==> src/rtl/mem_access_ctrl_if.sv <==
// Data-memory port bundle between the MEM-stage sequencer and data memory.
// master: drives req/we/addr/wdata/wstrb, receives gnt/rvalid/rdata.
// slave : the memory side of the same single-outstanding req/gnt/rvalid port.
interface mem_access_ctrl_if #(
  parameter int REG_WIDTH = 64
);
  logic                 mem_req;
  logic                 mem_we;
  logic [REG_WIDTH-1:0] mem_addr;
  logic [REG_WIDTH-1:0] mem_wdata;
  logic [7:0]           mem_wstrb;
  logic                 mem_gnt;
  logic                 mem_rvalid;
  logic [REG_WIDTH-1:0] mem_rdata;

  modport master (
    output mem_req, mem_we, mem_addr, mem_wdata, mem_wstrb,
    input  mem_gnt, mem_rvalid, mem_rdata
  );

  modport slave (
    input  mem_req, mem_we, mem_addr, mem_wdata, mem_wstrb,
    output mem_gnt, mem_rvalid, mem_rdata
  );
endinterface

==> src/rtl/mem_access_ctrl.sv <==
// MEM-stage sequencer: one load/store per instruction over a req/gnt/rvalid port.
// Ports: clk/rst; M_Ctrl_in/addr_in/wdata_in from EX/MEM; stall, load_data,
//        load_valid, misalign, bus_err to the pipeline; mem (master) to data memory.
module mem_access_ctrl #(
  parameter int REG_WIDTH   = 64,
  parameter int M_Ctrl_bits = 5,
  parameter int TIMEOUT     = 255
) (
  input  logic                   clk,
  input  logic                   rst,
  input  logic [M_Ctrl_bits-1:0] M_Ctrl_in,
  input  logic [REG_WIDTH-1:0]   addr_in,
  input  logic [REG_WIDTH-1:0]   wdata_in,
  output logic                   stall,
  output logic [REG_WIDTH-1:0]   load_data,
  output logic                   load_valid,
  output logic                   misalign,
  output logic                   bus_err,
  mem_access_ctrl_if.master      mem
);

  typedef enum logic [1:0] {IDLE, REQ, WAIT, DONE} state_t;

  // Last WAIT-cycle count value before the access is declared dead.
  localparam logic [7:0] TO_LAST = 8'(TIMEOUT - 1);

  state_t state, state_nxt;

  logic       rd, wr, uns;
  logic [1:0] size;
  logic [2:0] lane;
  logic       op_valid;
  logic       timeout;
  logic [7:0] strb;

  logic [1:0] size_q;
  logic       uns_q;
  logic [2:0] lane_q;
  logic       err_q;
  logic [7:0] cnt;

  logic [REG_WIDTH-1:0] shifted;
  logic [REG_WIDTH-1:0] ext;

  assign rd   = M_Ctrl_in[0];
  assign wr   = M_Ctrl_in[1];
  assign size = M_Ctrl_in[3:2];
  assign uns  = M_Ctrl_in[4];
  assign lane = addr_in[2:0];

  always_comb begin
    misalign = 1'b0;
    case (size)
      2'b01:   misalign = lane[0];
      2'b10:   misalign = |lane[1:0];
      2'b11:   misalign = |lane;
      default: misalign = 1'b0;
    endcase
    misalign = misalign & (rd | wr);
  end

  assign op_valid = (rd | wr) & ~misalign;

  always_comb begin
    strb = 8'h00;
    case (size)
      2'b00:   strb = 8'h01 << lane;
      2'b01:   strb = 8'h03 << lane;
      2'b10:   strb = 8'h0F << lane;
      default: strb = 8'hFF;
    endcase
  end

  // rvalid has priority: a response landing on the last allowed cycle is good.
  assign timeout = (state == WAIT) & ~mem.mem_rvalid & (cnt == TO_LAST);

  // Load alignment and extension from the latched lane/size/unsigned fields.
  assign shifted = mem.mem_rdata >> {lane_q, 3'b000};

  always_comb begin
    ext = shifted;
    case (size_q)
      2'b00:   ext = uns_q ? {56'd0, shifted[7:0]}  : {{56{shifted[7]}},  shifted[7:0]};
      2'b01:   ext = uns_q ? {48'd0, shifted[15:0]} : {{48{shifted[15]}}, shifted[15:0]};
      2'b10:   ext = uns_q ? {32'd0, shifted[31:0]} : {{32{shifted[31]}}, shifted[31:0]};
      default: ext = shifted;
    endcase
  end

  // State register
  always_ff @(posedge clk or posedge rst) begin
    if (rst) state <= IDLE;
    else     state <= state_nxt;
  end

  // Next-state logic
  always_comb begin
    state_nxt = state;
    case (state)
      IDLE: if (op_valid) state_nxt = REQ;
      REQ:  if (mem.mem_gnt) state_nxt = WAIT;
      WAIT: if (mem.mem_rvalid || timeout) state_nxt = DONE;
      DONE: state_nxt = IDLE;
      default: state_nxt = IDLE;
    endcase
  end

  // Outputs decoded from state
  always_comb begin
    stall      = (state == REQ) | (state == WAIT) | ((state == IDLE) & op_valid);
    load_valid = (state == DONE) & ~mem.mem_we & ~err_q;
    bus_err    = (state == DONE) & err_q;
  end

  // Request-side registers, timeout counter and load capture.
  always_ff @(posedge clk or posedge rst) begin
    if (rst) begin
      mem.mem_req   <= 1'b0;
      mem.mem_we    <= 1'b0;
      mem.mem_addr  <= '0;
      mem.mem_wdata <= '0;
      mem.mem_wstrb <= 8'h00;
      size_q        <= 2'b00;
      uns_q         <= 1'b0;
      lane_q        <= 3'd0;
      err_q         <= 1'b0;
      cnt           <= 8'd0;
      load_data     <= '0;
    end else begin
      mem.mem_req <= (state_nxt == REQ);
      if (state == IDLE && op_valid) begin
        // Read wins when both mem_read and mem_write are set.
        mem.mem_we    <= wr & ~rd;
        mem.mem_addr  <= {addr_in[REG_WIDTH-1:3], 3'b000};
        mem.mem_wdata <= wdata_in << {lane, 3'b000};
        mem.mem_wstrb <= strb;
        size_q        <= size;
        uns_q         <= uns;
        lane_q        <= lane;
        err_q         <= 1'b0;
      end
      if (state == REQ && mem.mem_gnt) begin
        cnt <= 8'd0;
      end else if (state == WAIT && !mem.mem_rvalid) begin
        cnt <= cnt + 8'd1;
      end
      if (state == WAIT) begin
        if (mem.mem_rvalid) begin
          if (!mem.mem_we) load_data <= ext;
        end else if (timeout) begin
          load_data <= '0;
          err_q     <= 1'b1;
        end
      end
    end
  end

endmodule

==> src/flat_wrapper.sv <==
// flat-port wrapper written by rule: the top's interface ports become plain ports
module mem_access_ctrl_flat 
#(
  parameter int REG_WIDTH   = 64,
  parameter int M_Ctrl_bits = 5,
  parameter int TIMEOUT     = 255
)
  (clk, rst, M_Ctrl_in, addr_in, wdata_in, stall, load_data, load_valid, misalign, bus_err, mem_mem_req, mem_mem_we, mem_mem_addr, mem_mem_wdata, mem_mem_wstrb, mem_mem_gnt, mem_mem_rvalid, mem_mem_rdata);
  mem_access_ctrl_if #(.REG_WIDTH(REG_WIDTH)) mem_i ();
  input  logic clk;
  input  logic rst;
  input  logic [M_Ctrl_bits-1:0] M_Ctrl_in;
  input  logic [REG_WIDTH-1:0] addr_in;
  input  logic [REG_WIDTH-1:0] wdata_in;
  output logic stall;
  output logic [REG_WIDTH-1:0] load_data;
  output logic load_valid;
  output logic misalign;
  output logic bus_err;
  output wire logic [$bits(mem_i.mem_req)-1:0] mem_mem_req;
  output wire logic [$bits(mem_i.mem_we)-1:0] mem_mem_we;
  output wire logic [$bits(mem_i.mem_addr)-1:0] mem_mem_addr;
  output wire logic [$bits(mem_i.mem_wdata)-1:0] mem_mem_wdata;
  output wire logic [$bits(mem_i.mem_wstrb)-1:0] mem_mem_wstrb;
  input wire logic [$bits(mem_i.mem_gnt)-1:0] mem_mem_gnt;
  input wire logic [$bits(mem_i.mem_rvalid)-1:0] mem_mem_rvalid;
  input wire logic [$bits(mem_i.mem_rdata)-1:0] mem_mem_rdata;
  assign mem_mem_req = mem_i.mem_req;
  assign mem_mem_we = mem_i.mem_we;
  assign mem_mem_addr = mem_i.mem_addr;
  assign mem_mem_wdata = mem_i.mem_wdata;
  assign mem_mem_wstrb = mem_i.mem_wstrb;
  assign mem_i.mem_gnt = mem_mem_gnt;
  assign mem_i.mem_rvalid = mem_mem_rvalid;
  assign mem_i.mem_rdata = mem_mem_rdata;
  mem_access_ctrl #(.REG_WIDTH(REG_WIDTH), .M_Ctrl_bits(M_Ctrl_bits), .TIMEOUT(TIMEOUT)) u_core (.clk(clk), .rst(rst), .M_Ctrl_in(M_Ctrl_in), .addr_in(addr_in), .wdata_in(wdata_in), .stall(stall), .load_data(load_data), .load_valid(load_valid), .misalign(misalign), .bus_err(bus_err), .mem(mem_i));
endmodule
==> config.mk <==
export PLATFORM = asap7
export DESIGN_NAME = mem_access_ctrl_flat
export DESIGN_NICKNAME = d
export VERILOG_FILES = /design/src/rtl/mem_access_ctrl_if.sv /design/src/rtl/mem_access_ctrl.sv /design/src/flat_wrapper.sv
export SDC_FILE = /design/constraint.sdc
export NUM_CORES = 1
export LEC_CHECK = 0
export ABC_CLOCK_PERIOD_IN_PS = 1770
export BUFFER_PORTS_ARGS = -buffer_cell BUFx4_ASAP7_75t_R
export CORE_ASPECT_RATIO = 0.5
export CORE_MARGIN = 1.5
export CORE_UTILIZATION = 30
export CORNER = TC
export DETAILED_ROUTE_END_ITERATION = 12
export GPL_TIMING_DRIVEN = 0
export HOLD_SLACK_MARGIN = 2.0
export PLACE_DENSITY = 0.53
export SYNTH_ARGS = -nofsm -noshare
export SYNTH_HDL_FRONTEND = slang
export SYNTH_SLANG_ARGS = --single-unit
export TNS_END_PERCENT = 10
==> constraint.sdc <==
# times in ps, capacitances in fF
create_clock -name clk -period 1770 [get_ports clk]
set_input_delay 531 -clock clk [delete_from_list [all_inputs] [get_ports clk]]
set_output_delay 531 -clock clk [all_outputs]
set_load 2 [all_outputs]
==> results of run 1 <==
## power by group
group          switching, mW  leakage, nW  total, mW  internal [mW]
Sequential            0.0293         36.6      0.252          0.223
Clock                 0.0589         8.34      0.118         0.0596
Combinational          0.242          163      0.484          0.242
## routing by layer
layer / up-vias / wire [um] / part of all wire, % / GRT usage (%)
M1: 6154 / - / - / -
M2: 9601 / 2600 / 36 / 21.4
M3: 1123 / 3570 / 49 / 21.2
M4: 456 / 519 / 7.1 / 2.41
M5: 8 / 562 / 7.7 / 4.19
M6: 0 / 0 / 0 / 0
M7: - / 0 / 0 / 0
## cells by family (layout without fill, tap and decap cells)
kind of cell | after synthesis | count (layout) | synth area share (%)
xor+xnor | 5 | 5 | 0.403
buf+inv | 393 | 823 | 10.7
flops | 216 | 216 | 41.1
other cells | 2 | 219 | 0.0440
compound gates | 539 | 539 | 31.2
simple gates | 369 | 369 | 16.4
## worst max-delay path, stage by stage
cell	delay, ps
BUFx4	26
OA21x2	27
AO21x2	36
NOR2x1	20
OA21x2	25
BUFx3	25
BUFx3	36
AO21x1	22
BUFx4	25
## worst paths after layout
check	startpoint	to	slack, ps	cells past startpoint
worst max-delay path	addr_in[0]	stall	458	9
worst min-delay path	u_core.mem.mem_wdata[18]	u_core.mem.mem_wdata[18]	56	1
worst max register to register	u_core.lane_q[1]	u_core.load_data[9]	1419	9
worst min register to register	u_core.mem.mem_wdata[18]	u_core.mem.mem_wdata[18]	56	1
max in group asynchronous	rst	u_core.mem.mem_addr[55]	1075	5
min in group asynchronous	rst	u_core.load_data[41]	464	2
## cells in the final DEF, fill, tap and decap left out, drive strengths merged
cell	synthesis	final
AND2	102	102
AND3	21	21
AND4	10	10
AO21	117	117
AO22	26	26
AO221	48	48
AO32	11	11
AOI21	75	75
AOI211	13	13
AOI22	11	11
AOI221	1	1
BUF	122	546
CKINVDC	0	1
DFFASRHQN	216	216
INV	271	276
NAND2	83	83
NAND3	1	1
NOR2	16	16
NOR3	1	1
OA21	95	95
OA211	92	92
OA31	1	1
OAI21	29	29
OAI22	20	20
OR2	96	96
OR3	33	33
OR4	4	4
OR5	2	2
TIEHI	1	216
TIELO	1	3
XNOR2	2	2
XOR2	3	3
## cell type report
cell class / instances / area [um2] / share of cell area, %
buffer: 122 / 9.51 / 3.63
clock buffer: 18 / 4.83 / 1.84
clock inverter: 6 / 0.860 / 0.328
inverter: 271 / 11.9 / 4.55
multi-input combinational: 913 / 95.7 / 36.5
sequential: 216 / 81.9 / 31.3
tap: 168 / 4.90 / 1.87
tie: 219 / 9.58 / 3.66
timing repair buffer: 406 / 42.8 / 16.3
## through the flow
stage | instances | setup WS, ps | util, % | total power [mW] | hold WS [ps]
after CTS | 2339 | 458 | 39.8 | 0.861 | 56.2
after global routing | 2339 | 449 | 39.8 | 0.887 | 56.9
after detailed placement | 2315 | 459 | 38.9 | 0.743 | 56.8
after global placement | 2311 | 369 | 38.6 | 0.743 | 56.7
after floorplan | 1741 | 516 | - | 0.566 | 54.8
final | 2339 | 458 | 39.8 | 0.855 | 55.9
## sequential cells by signal, summed over array words and instances (netlist names)
| name | flops |
|---|---|
| u_core.cnt | 8 |
| u_core.err_q | 1 |
| u_core.lane_q | 3 |
| u_core.load_data | 64 |
| u_core.mem.mem_addr | 61 |
| u_core.mem.mem_req | 1 |
| u_core.mem.mem_wdata | 64 |
| u_core.mem.mem_we | 1 |
| u_core.mem.mem_wstrb | 8 |
| u_core.size_q | 2 |
| u_core.state | 2 |
| u_core.uns_q | 1 |
==> metrics.txt, run 1 <==
Synth area leader DFFASRHQNx1; Slew Viols, Final 0; clock root cell BUFx8; fin crit share 74.1%; skew final 8.89 ps; # rows 67; CTS Hold Buffers Added 0; first-pass GRT wire length 10300 um; post-CTS setup buffer count 0; post-synthesis register bit count between 200 and 250; Routed Antenna Nets 0; largest net degree at the start of global routing 51; Clock Sinks roughly 220; HPWL after DPL 5870 um; CP arrival 781 ps; htree depth 1; outcome finished clean; Max FO, Critical Path 10; maximum VDD drop 827 uV; synthesized instance count roughly 1500; Die H 21.2 um; Synth async-reset ratio between 90% and 100%; WL/cell 3.10 um; final hold violations 0; Rel. slew slack roughly 66%; PwrDens between 3000 and 4000 mW/mm2; share of post-route cells with drive strength above 1 45.0%; Leakage approximately 210 nW; Critical Path Sink Type primary output; Ant. Diodes 0; most common cell in the netlist INVx1; HP Class reg -> reg; total number of vias approximately 17000; wirelength, routed about 7300 um; Num CTS Buffers 14; Mapped Area 199 um2; top cells by area in the synthesized netlist DFFASRHQNx1, INVx1, OA211x2, AO21x1, OA21x2; Die X around 40 um; core area 658 um2; Max Fclk around 0.76 GHz; Setup-failing EPs final 0; Tot GR Track Use between 10% and 20%; CTS resizes 0; nets@finish around 2400; Synth top area share about two fifths; I/O pin count 407; area grow syn2layout 31.6%; Pre-Repair DR Iteration Count 4; Via density ~7.4; starting density of the core 30.2%; Worst EP required 1239 ps; CP Class in -> out; # fillers 3454; aggregate global routing overflow 0; max-cap viol count 0; minimum clock period 1312 ps; type of origin of the critical path primary input; RePlAce Congestion 0.619; Synth cell types 37; unrepaired setup endpoints after global routing false; TritonCTS clock tree built; syn_area_per_cell approximately 0.13 um2; Final TNS setup 0 ps; IO buf count 402; placed cell areas about 260 um2; most common library cells after synthesis INVx1, DFFASRHQNx1, AO21x1; final instance area 262 um2; first-iteration detailed-routing DRC count 427; Max Buffers Root-to-Sink 3; slew at the pin closest to its max-slew limit 109 ps; clock latency on the worst-skew pair 86 ps; die area 836 um2; clk slew on worst S/H paths 20 ps; ys flop type DFFASRHQNx1; number of global-route vias before repair 15509; Synth warnings 1; sequential area share after synthesis 41.1%; DRC 0
No activity file was read; power rests on OpenSTA's default activity.
==> run 2: changes to the inputs <==
--- a/config.mk
+++ b/config.mk
@@ -5,7 +5,8 @@
 export SDC_FILE = /design/constraint.sdc
 export NUM_CORES = 1
 export LEC_CHECK = 0
-export ABC_CLOCK_PERIOD_IN_PS = 1770
+export ABC_AREA = 1
+export ABC_CLOCK_PERIOD_IN_PS = 1190
 export BUFFER_PORTS_ARGS = -buffer_cell BUFx4_ASAP7_75t_R
 export CORE_ASPECT_RATIO = 0.5
 export CORE_MARGIN = 1.5
@@ -14,7 +15,7 @@
 export DETAILED_ROUTE_END_ITERATION = 12
 export GPL_TIMING_DRIVEN = 0
 export HOLD_SLACK_MARGIN = 2.0
-export PLACE_DENSITY = 0.53
+export PLACE_DENSITY = 0.54
 export SYNTH_ARGS = -nofsm -noshare
 export SYNTH_HDL_FRONTEND = slang
 export SYNTH_SLANG_ARGS = --single-unit
==> constraint.sdc (replaced) <==
# times in ps, capacitances in fF
create_clock -name clk -period 1190 [get_ports clk]
set_input_delay 357 -clock clk [delete_from_list [all_inputs] [get_ports clk]]
set_output_delay 357 -clock clk [all_outputs]
set_load 2 [all_outputs]
==> metrics.txt, run 2 <==
outcome finished clean; Clock Sinks 216 (unchanged); Synth cell types 35 (-5.4%); min-delay src u_core.load_data[7]; IO buf count 401 (-0.25%); type of origin of the critical path primary input; sequential area share after synthesis 38.7% (-2.5 points); clock latency on the worst-skew pair 85 ps (about the same); Die X 40.6 um (+2.9%); Routed Antenna Nets 0 (unchanged); max incr delay on CP 39 ps (+3 ps); wirelength, routed 7370 um (+1.4%); buffer and inverter count on the worst path 5 (+1); starting density of the core 30.3% (+0.072 points); PwrDens 5320 mW/mm2 (+63%); CP arrival 652 ps (-129 ps); die area 884 um2 (+5.7%); largest net degree at the start of global routing 55 (+7.8%); Cell Chain, Critical Path BUFx4 > INVx1 > AND2x2 > OAI21x1 > NOR2x2 > BUFx6f > BUFx3 > OR3x1 > BUFx4; CP startpoint addr_in[2]; Rel. slew slack 55.5% (-11 points); Num CTS Buffers 14 (unchanged); syn_area_per_cell 0.127 um2 (-2.9%); Slew Viols, Final 0 (unchanged); cell family with most CP delay buffers and inverters; most common cell in the netlist INVx1; first-iteration detailed-routing DRC count 309 (-28%); Max Fclk 0.991 GHz; WHS 55.4 ps (-0.505 ps); area grow syn2layout 29.6%; Tot GR Track Use 9.71% (-0.38 points); most common library cells after synthesis INVx1, DFFASRHQNx1, AO21x1; Ant. Diodes 0 (unchanged); final core occ 39.3% (-0.52 points); reg-to-reg endpoint u_core.load_data[26]; DRC 0 (unchanged); Max Buffers Root-to-Sink 3 (unchanged); WL/cell 2.96 um (-4.7%); Synth warnings 1 (unchanged); htree depth 1 (unchanged); maximum VDD drop 1580 uV (+91%); Synth top area share 38.7% (-2.5 points); Largest regs u_core.load_data x64, u_core.mem.mem_wdata x64, u_core.mem.mem_addr x61; CP Class in -> out; most frequent CP cell BUFx4; aggregate global routing overflow 0 (unchanged); Mapped Area 212 um2 (+6.4%); Synth async-reset ratio 100% (unchanged); minimum clock period between 1000 and 1500 ps; Max FO, Critical Path 10 (unchanged); post-route worst setup slack 181 ps (-277 ps); I/O pin count 407 (unchanged); placed cell areas 269 um2 (+5.0%); Setup-failing EPs final 0 (unchanged); post-synthesis register bit count 216 (unchanged); Synth area leader DFFASRHQNx1; flop-to-flop setup slack 833 ps (-586 ps); CTS resizes 0 (unchanged); share of post-route cells with drive strength above 1 31.8% (-13 points); unrepaired setup endpoints after global routing false; most common cell after layout, fill and taps aside BUFx4; fin crit share 84.8%; total number of vias 17777 (+2.5%); Hold Path Sink u_core.load_data[7]; most frequent cells in the layout BUFx4, INVx1, DFFASRHQNx1, TIEHIx1, AO21x1; Final TNS setup 0 ps (unchanged); dpl ws 178 ps (-281 ps); Die H 21.8 um (+2.7%); Via density 7.14 (-3.7%); ys flop type DFFASRHQNx1; synthesized instance count 1671 (+9.6%); number of global-route vias before repair 16096 (+3.8%); RR Startpoint u_core.state[0]; top cells by area in the synthesized netlist DFFASRHQNx1, AO21x1, NOR2x1, OAI21x1, INVx1; # fillers 3658 (+5.9%); Pre-Repair DR Iteration Count 4 (unchanged); core area 699 um2 (+6.2%); slew at the pin closest to its max-slew limit 142 ps (+33.9 ps); slowest CP cell AND2x2; clock root cell BUFx8; Reg2Reg Depth 8 (-1); max-cap viol count 0 (unchanged); CTS Hold Buffers Added 0 (unchanged); final instance area 274 um2 (+4.8%); final hold violations 0 (unchanged); worst hold stages 1 (unchanged); # rows 69 (+3.0%); skew final 8.08 ps (-0.813 ps); Critical Path Sink Type primary output; nets@finish 2510 (+6.2%); HP Class reg -> reg; post-CTS setup buffer count 0 (unchanged); Leakage 206 nW (-1.0%); first-pass GRT wire length 10500 um (+2.0%); Worst EP required 833 ps (-406 ps); clk slew on worst S/H paths 17 ps (-3 ps); HPWL after DPL 5960 um (+1.4%); RePlAce Congestion 0.619 (about the same); TritonCTS clock tree built
-- run 2: changes by cell type in the layout (fill, tap and decap cells not counted), sizes merged, moves of 10 or more --
cell    before  now
NOR2        16  182
AO21       117  214
OAI21       29  123
OA211       92    3
OR2         96    7
AO221       48    1
OA21        95   53
NOR3         1   33
OAI22       20   49
OR3         33   14
NAND2       83   99
AO32        11    0
AO22        26   16
AOI211      13    3
-- run 2: worst max path at each step --
stage | cells after the start | slack (ps) | endpoint
2_1_floorplan | 1 | 240 | u_core.cnt[0]
3_3_place_gp | 2 | 14 | u_core.mem.mem_wdata[58]
3_5_place_dp | 9 | 178 | stall
4_1_cts | 9 | 178 | stall
5_1_grt | 9 | 165 | stall
6_report | 9 | 181 | stall
-- run 2: cell type report --
| type | instances | area, um2 | share of cell area (%) |
|---|---|---|---|
| Multi-Input combinational cell | 1048 | 107 | 39.1 |
| Clock buffer | 20 | 5.04 | 1.84 |
| Timing Repair Buffer | 405 | 42.7 | 15.5 |
| Tap cell | 173 | 5.04 | 1.84 |
| Sequential cell | 216 | 81.9 | 29.8 |
| Inverter | 280 | 12.4 | 4.50 |
| Tie cell | 219 | 9.58 | 3.49 |
| Buffer | 125 | 10.4 | 3.78 |
| Clock inverter | 3 | 0.350 | 0.127 |
-- run 2: cells by family (layout without fill, tap and decap cells) --
group | count (synthesis) | count (layout) | share of synthesized area, %
AOI/OAI and AO/OA | 562 | 562 | 28.9
other | 2 | 219 | 0.0413
and+or+nand+nor | 486 | 486 | 21.7
DFF | 216 | 216 | 38.7
buffers and inverters | 405 | 833 | 10.7
-- run 2: power by group --
part	internal [mW]	switching, mW
Clock	0.0897	0.0826
Sequential	0.333	0.0587
Combinational	0.402	0.495
Total	0.825	0.636
-- run 2: per-layer routing --
metal	share of wire [%]	routed length (um)	GRT usage, %	vias up
M6	0	0	0	2
M7	0	0	0	-
M4	6.2	459	2.10	496
M5	9.4	692	5.01	6
M1	-	-	-	6436
M2	33	2450	19.0	9773
M3	51	3760	21.1	1064
-- run 2: metrics by stage --
step / total power, mW / std cells
finish: 1.46 / 2489
global route: 1.52 / 2489
CTS: 1.47 / 2489
detailed placement: 1.30 / 2466
global placement: 1.30 / 2462
floorplan: 1.01 / 1888
==> run 3: changes to the inputs <==
--- a/config.mk
+++ b/config.mk
@@ -6,7 +6,7 @@
 export NUM_CORES = 1
 export LEC_CHECK = 0
 export ABC_AREA = 1
-export ABC_CLOCK_PERIOD_IN_PS = 1190
+export ABC_CLOCK_PERIOD_IN_PS = 1049
 export BUFFER_PORTS_ARGS = -buffer_cell BUFx4_ASAP7_75t_R
 export CORE_ASPECT_RATIO = 0.5
 export CORE_MARGIN = 1.5
@@ -15,7 +15,7 @@
 export DETAILED_ROUTE_END_ITERATION = 12
 export GPL_TIMING_DRIVEN = 0
 export HOLD_SLACK_MARGIN = 2.0
-export PLACE_DENSITY = 0.54
+export PLACE_DENSITY = 0.52
 export SYNTH_ARGS = -nofsm -noshare
 export SYNTH_HDL_FRONTEND = slang
 export SYNTH_SLANG_ARGS = --single-unit
==> constraint.sdc (replaced) <==
# times in ps, capacitances in fF
create_clock -name clk -period 1049 [get_ports clk]
set_input_delay 314.7 -clock clk [delete_from_list [all_inputs] [get_ports clk]]
set_output_delay 314.7 -clock clk [all_outputs]
set_load 2 [all_outputs]
==> metrics.txt, run 3 (synthesis gave the netlist of run 2 again) <==
IO buf count 401 (unchanged); CP Class in -> out; DRC 0 (unchanged); nets@finish 2510 (unchanged); first-iteration detailed-routing DRC count 371 (+20%); post-route worst setup slack 127 ps (-54.8 ps); first-pass GRT wire length 10600 um (+1.4%); aggregate global routing overflow 0 (unchanged); CTS resizes 0 (unchanged); HPWL after DPL 6050 um (+1.6%); Hold Path Sink u_core.load_data[7]; Slew Viols, Final 0 (unchanged); skew final 7.02 ps (-1.06 ps); RR Startpoint u_core.state[0]; most frequent cells in the layout BUFx4, INVx1, DFFASRHQNx1, TIEHIx1, AO21x1; CTS Hold Buffers Added 0 (unchanged); clock root cell BUFx8; core area 699 um2 (unchanged); htree depth 1 (unchanged); Rel. slew slack 62.6% (+7.1 points); wirelength, routed 7460 um (+1.3%); Ant. Diodes 0 (unchanged); Tot GR Track Use 9.86% (+0.15 points); WL/cell 3.00 um (+1.3%); fin cells 2489 (unchanged); Setup-failing EPs final 0 (unchanged); PwrDens 6030 mW/mm2 (+13%); Worst EP required 734 ps (-99 ps); Clock Sinks 216 (unchanged); total number of vias 17872 (+0.53%); Reg2Reg Depth 8 (unchanged); slew at the pin closest to its max-slew limit 120 ps (-22.6 ps); M3 routed WL 3820 um (+1.4%); clk slew on worst S/H paths 15 ps (-2 ps); total power 1.65 mW (+13%); Num CTS Buffers 14 (unchanged); Die H 21.8 um (unchanged); minimum clock period 922 ps; fin crit share 87.9%; type of origin of the critical path primary input; die area 884 um2 (unchanged); WHS 56.1 ps (+0.722 ps); Final TNS setup 0 ps (unchanged); M2 WL 2590 um (+5.7%); RePlAce Congestion 0.613 (-0.90%); Routed Antenna Nets 0 (unchanged); HP Class reg -> reg; Pre-Repair DR Iteration Count 4 (unchanged); maximum VDD drop 1820 uV (+15%); I/O pin count 407 (unchanged); Max Fclk 1.08 GHz; flop-to-flop setup slack 688 ps (-145 ps); placed cells 2466 (unchanged); Via density 7.18 (+0.53%); Leakage 206 nW (-0.21%); outcome finished clean; Max FO, Critical Path 10 (unchanged); dpl ws 122 ps (-55.8 ps); min-delay src u_core.load_data[7]; most common cell after layout, fill and taps aside BUFx4; worst hold stages 1 (unchanged); Max Buffers Root-to-Sink 3 (unchanged); reg-to-reg endpoint u_core.load_data[10]; starting density of the core 30.3% (unchanged); Largest regs u_core.load_data x64, u_core.mem.mem_wdata x64, u_core.mem.mem_addr x61; number of global-route vias before repair 16186 (+0.56%); unrepaired setup endpoints after global routing false; wire length on M4 436 um (-5.0%); final hold violations 0 (unchanged); TritonCTS clock tree built; placed cell areas 269 um2 (unchanged); largest net degree at the start of global routing 54 (-1.8%); Die X 40.6 um (unchanged); max-cap viol count 0 (unchanged); final instance area 274 um2 (about the same); # rows 69 (unchanged); Critical Path Sink Type primary output; area grow syn2layout 29.4% (about the same); final core occ 39.2% (about the same); clock latency on the worst-skew pair 85 ps (about the same); CP arrival 608 ps (-44 ps); post-CTS setup buffer count 0 (unchanged); share of post-route cells with drive strength above 1 31.8% (unchanged)
[run 3: cell count changes in the layout (fill, tap and decap cells not counted)]
cell    delta
BUFx8      -3
BUFx2      +2
BUFx10     +1
INVx3      +1
INVx5      +1
INVx6      -1
INVx8      -1
[run 3: critical path, cell delays in order]
cell and delay [ps]:
BUFx4 22, INVx1 34, AND2x2 39, OAI21x1 27
NOR2x2 33, BUFx6f 33, BUFx3 34, OR3x1 33
BUFx4 28
[run 3: area by class of cell]
class | count | area, um2
buffer | 125 | 10.4
clock buffer | 20 | 4.87
clock inverter | 3 | 0.262
fill | 3795 | 425
inverter | 280 | 12.4
multi-input combinational | 1048 | 107
sequential | 216 | 81.9
tap | 173 | 5.04
tie | 219 | 9.58
timing repair buffer | 405 | 42.7
[run 3: worst max path at each step]
stage,from,depth (start not counted),to
floorplan,rst,1,u_core.cnt[0]
global placement,rst,2,u_core.load_data[17]
detailed placement,addr_in[2],9,stall
CTS,addr_in[2],9,stall
global route,addr_in[2],9,stall
finish,addr_in[2],9,stall
[run 3: power by group]
group / total [mW] / switching (mW) / internal (mW)
Clock: 0.189 / 0.0912 / 0.0974
Combinational: 1.02 / 0.563 / 0.456
Sequential: 0.445 / 0.0667 / 0.378
[run 3: routing by layer]
layer	track usage [%]	vias to the layer above	share of wire, %
M2	19.6	9994	35
M6	0	0	0
M5	4.55	4	8.3
M4	2.27	459	5.8
M1	-	6436	-
M3	21.4	979	51
M7	0	-	0
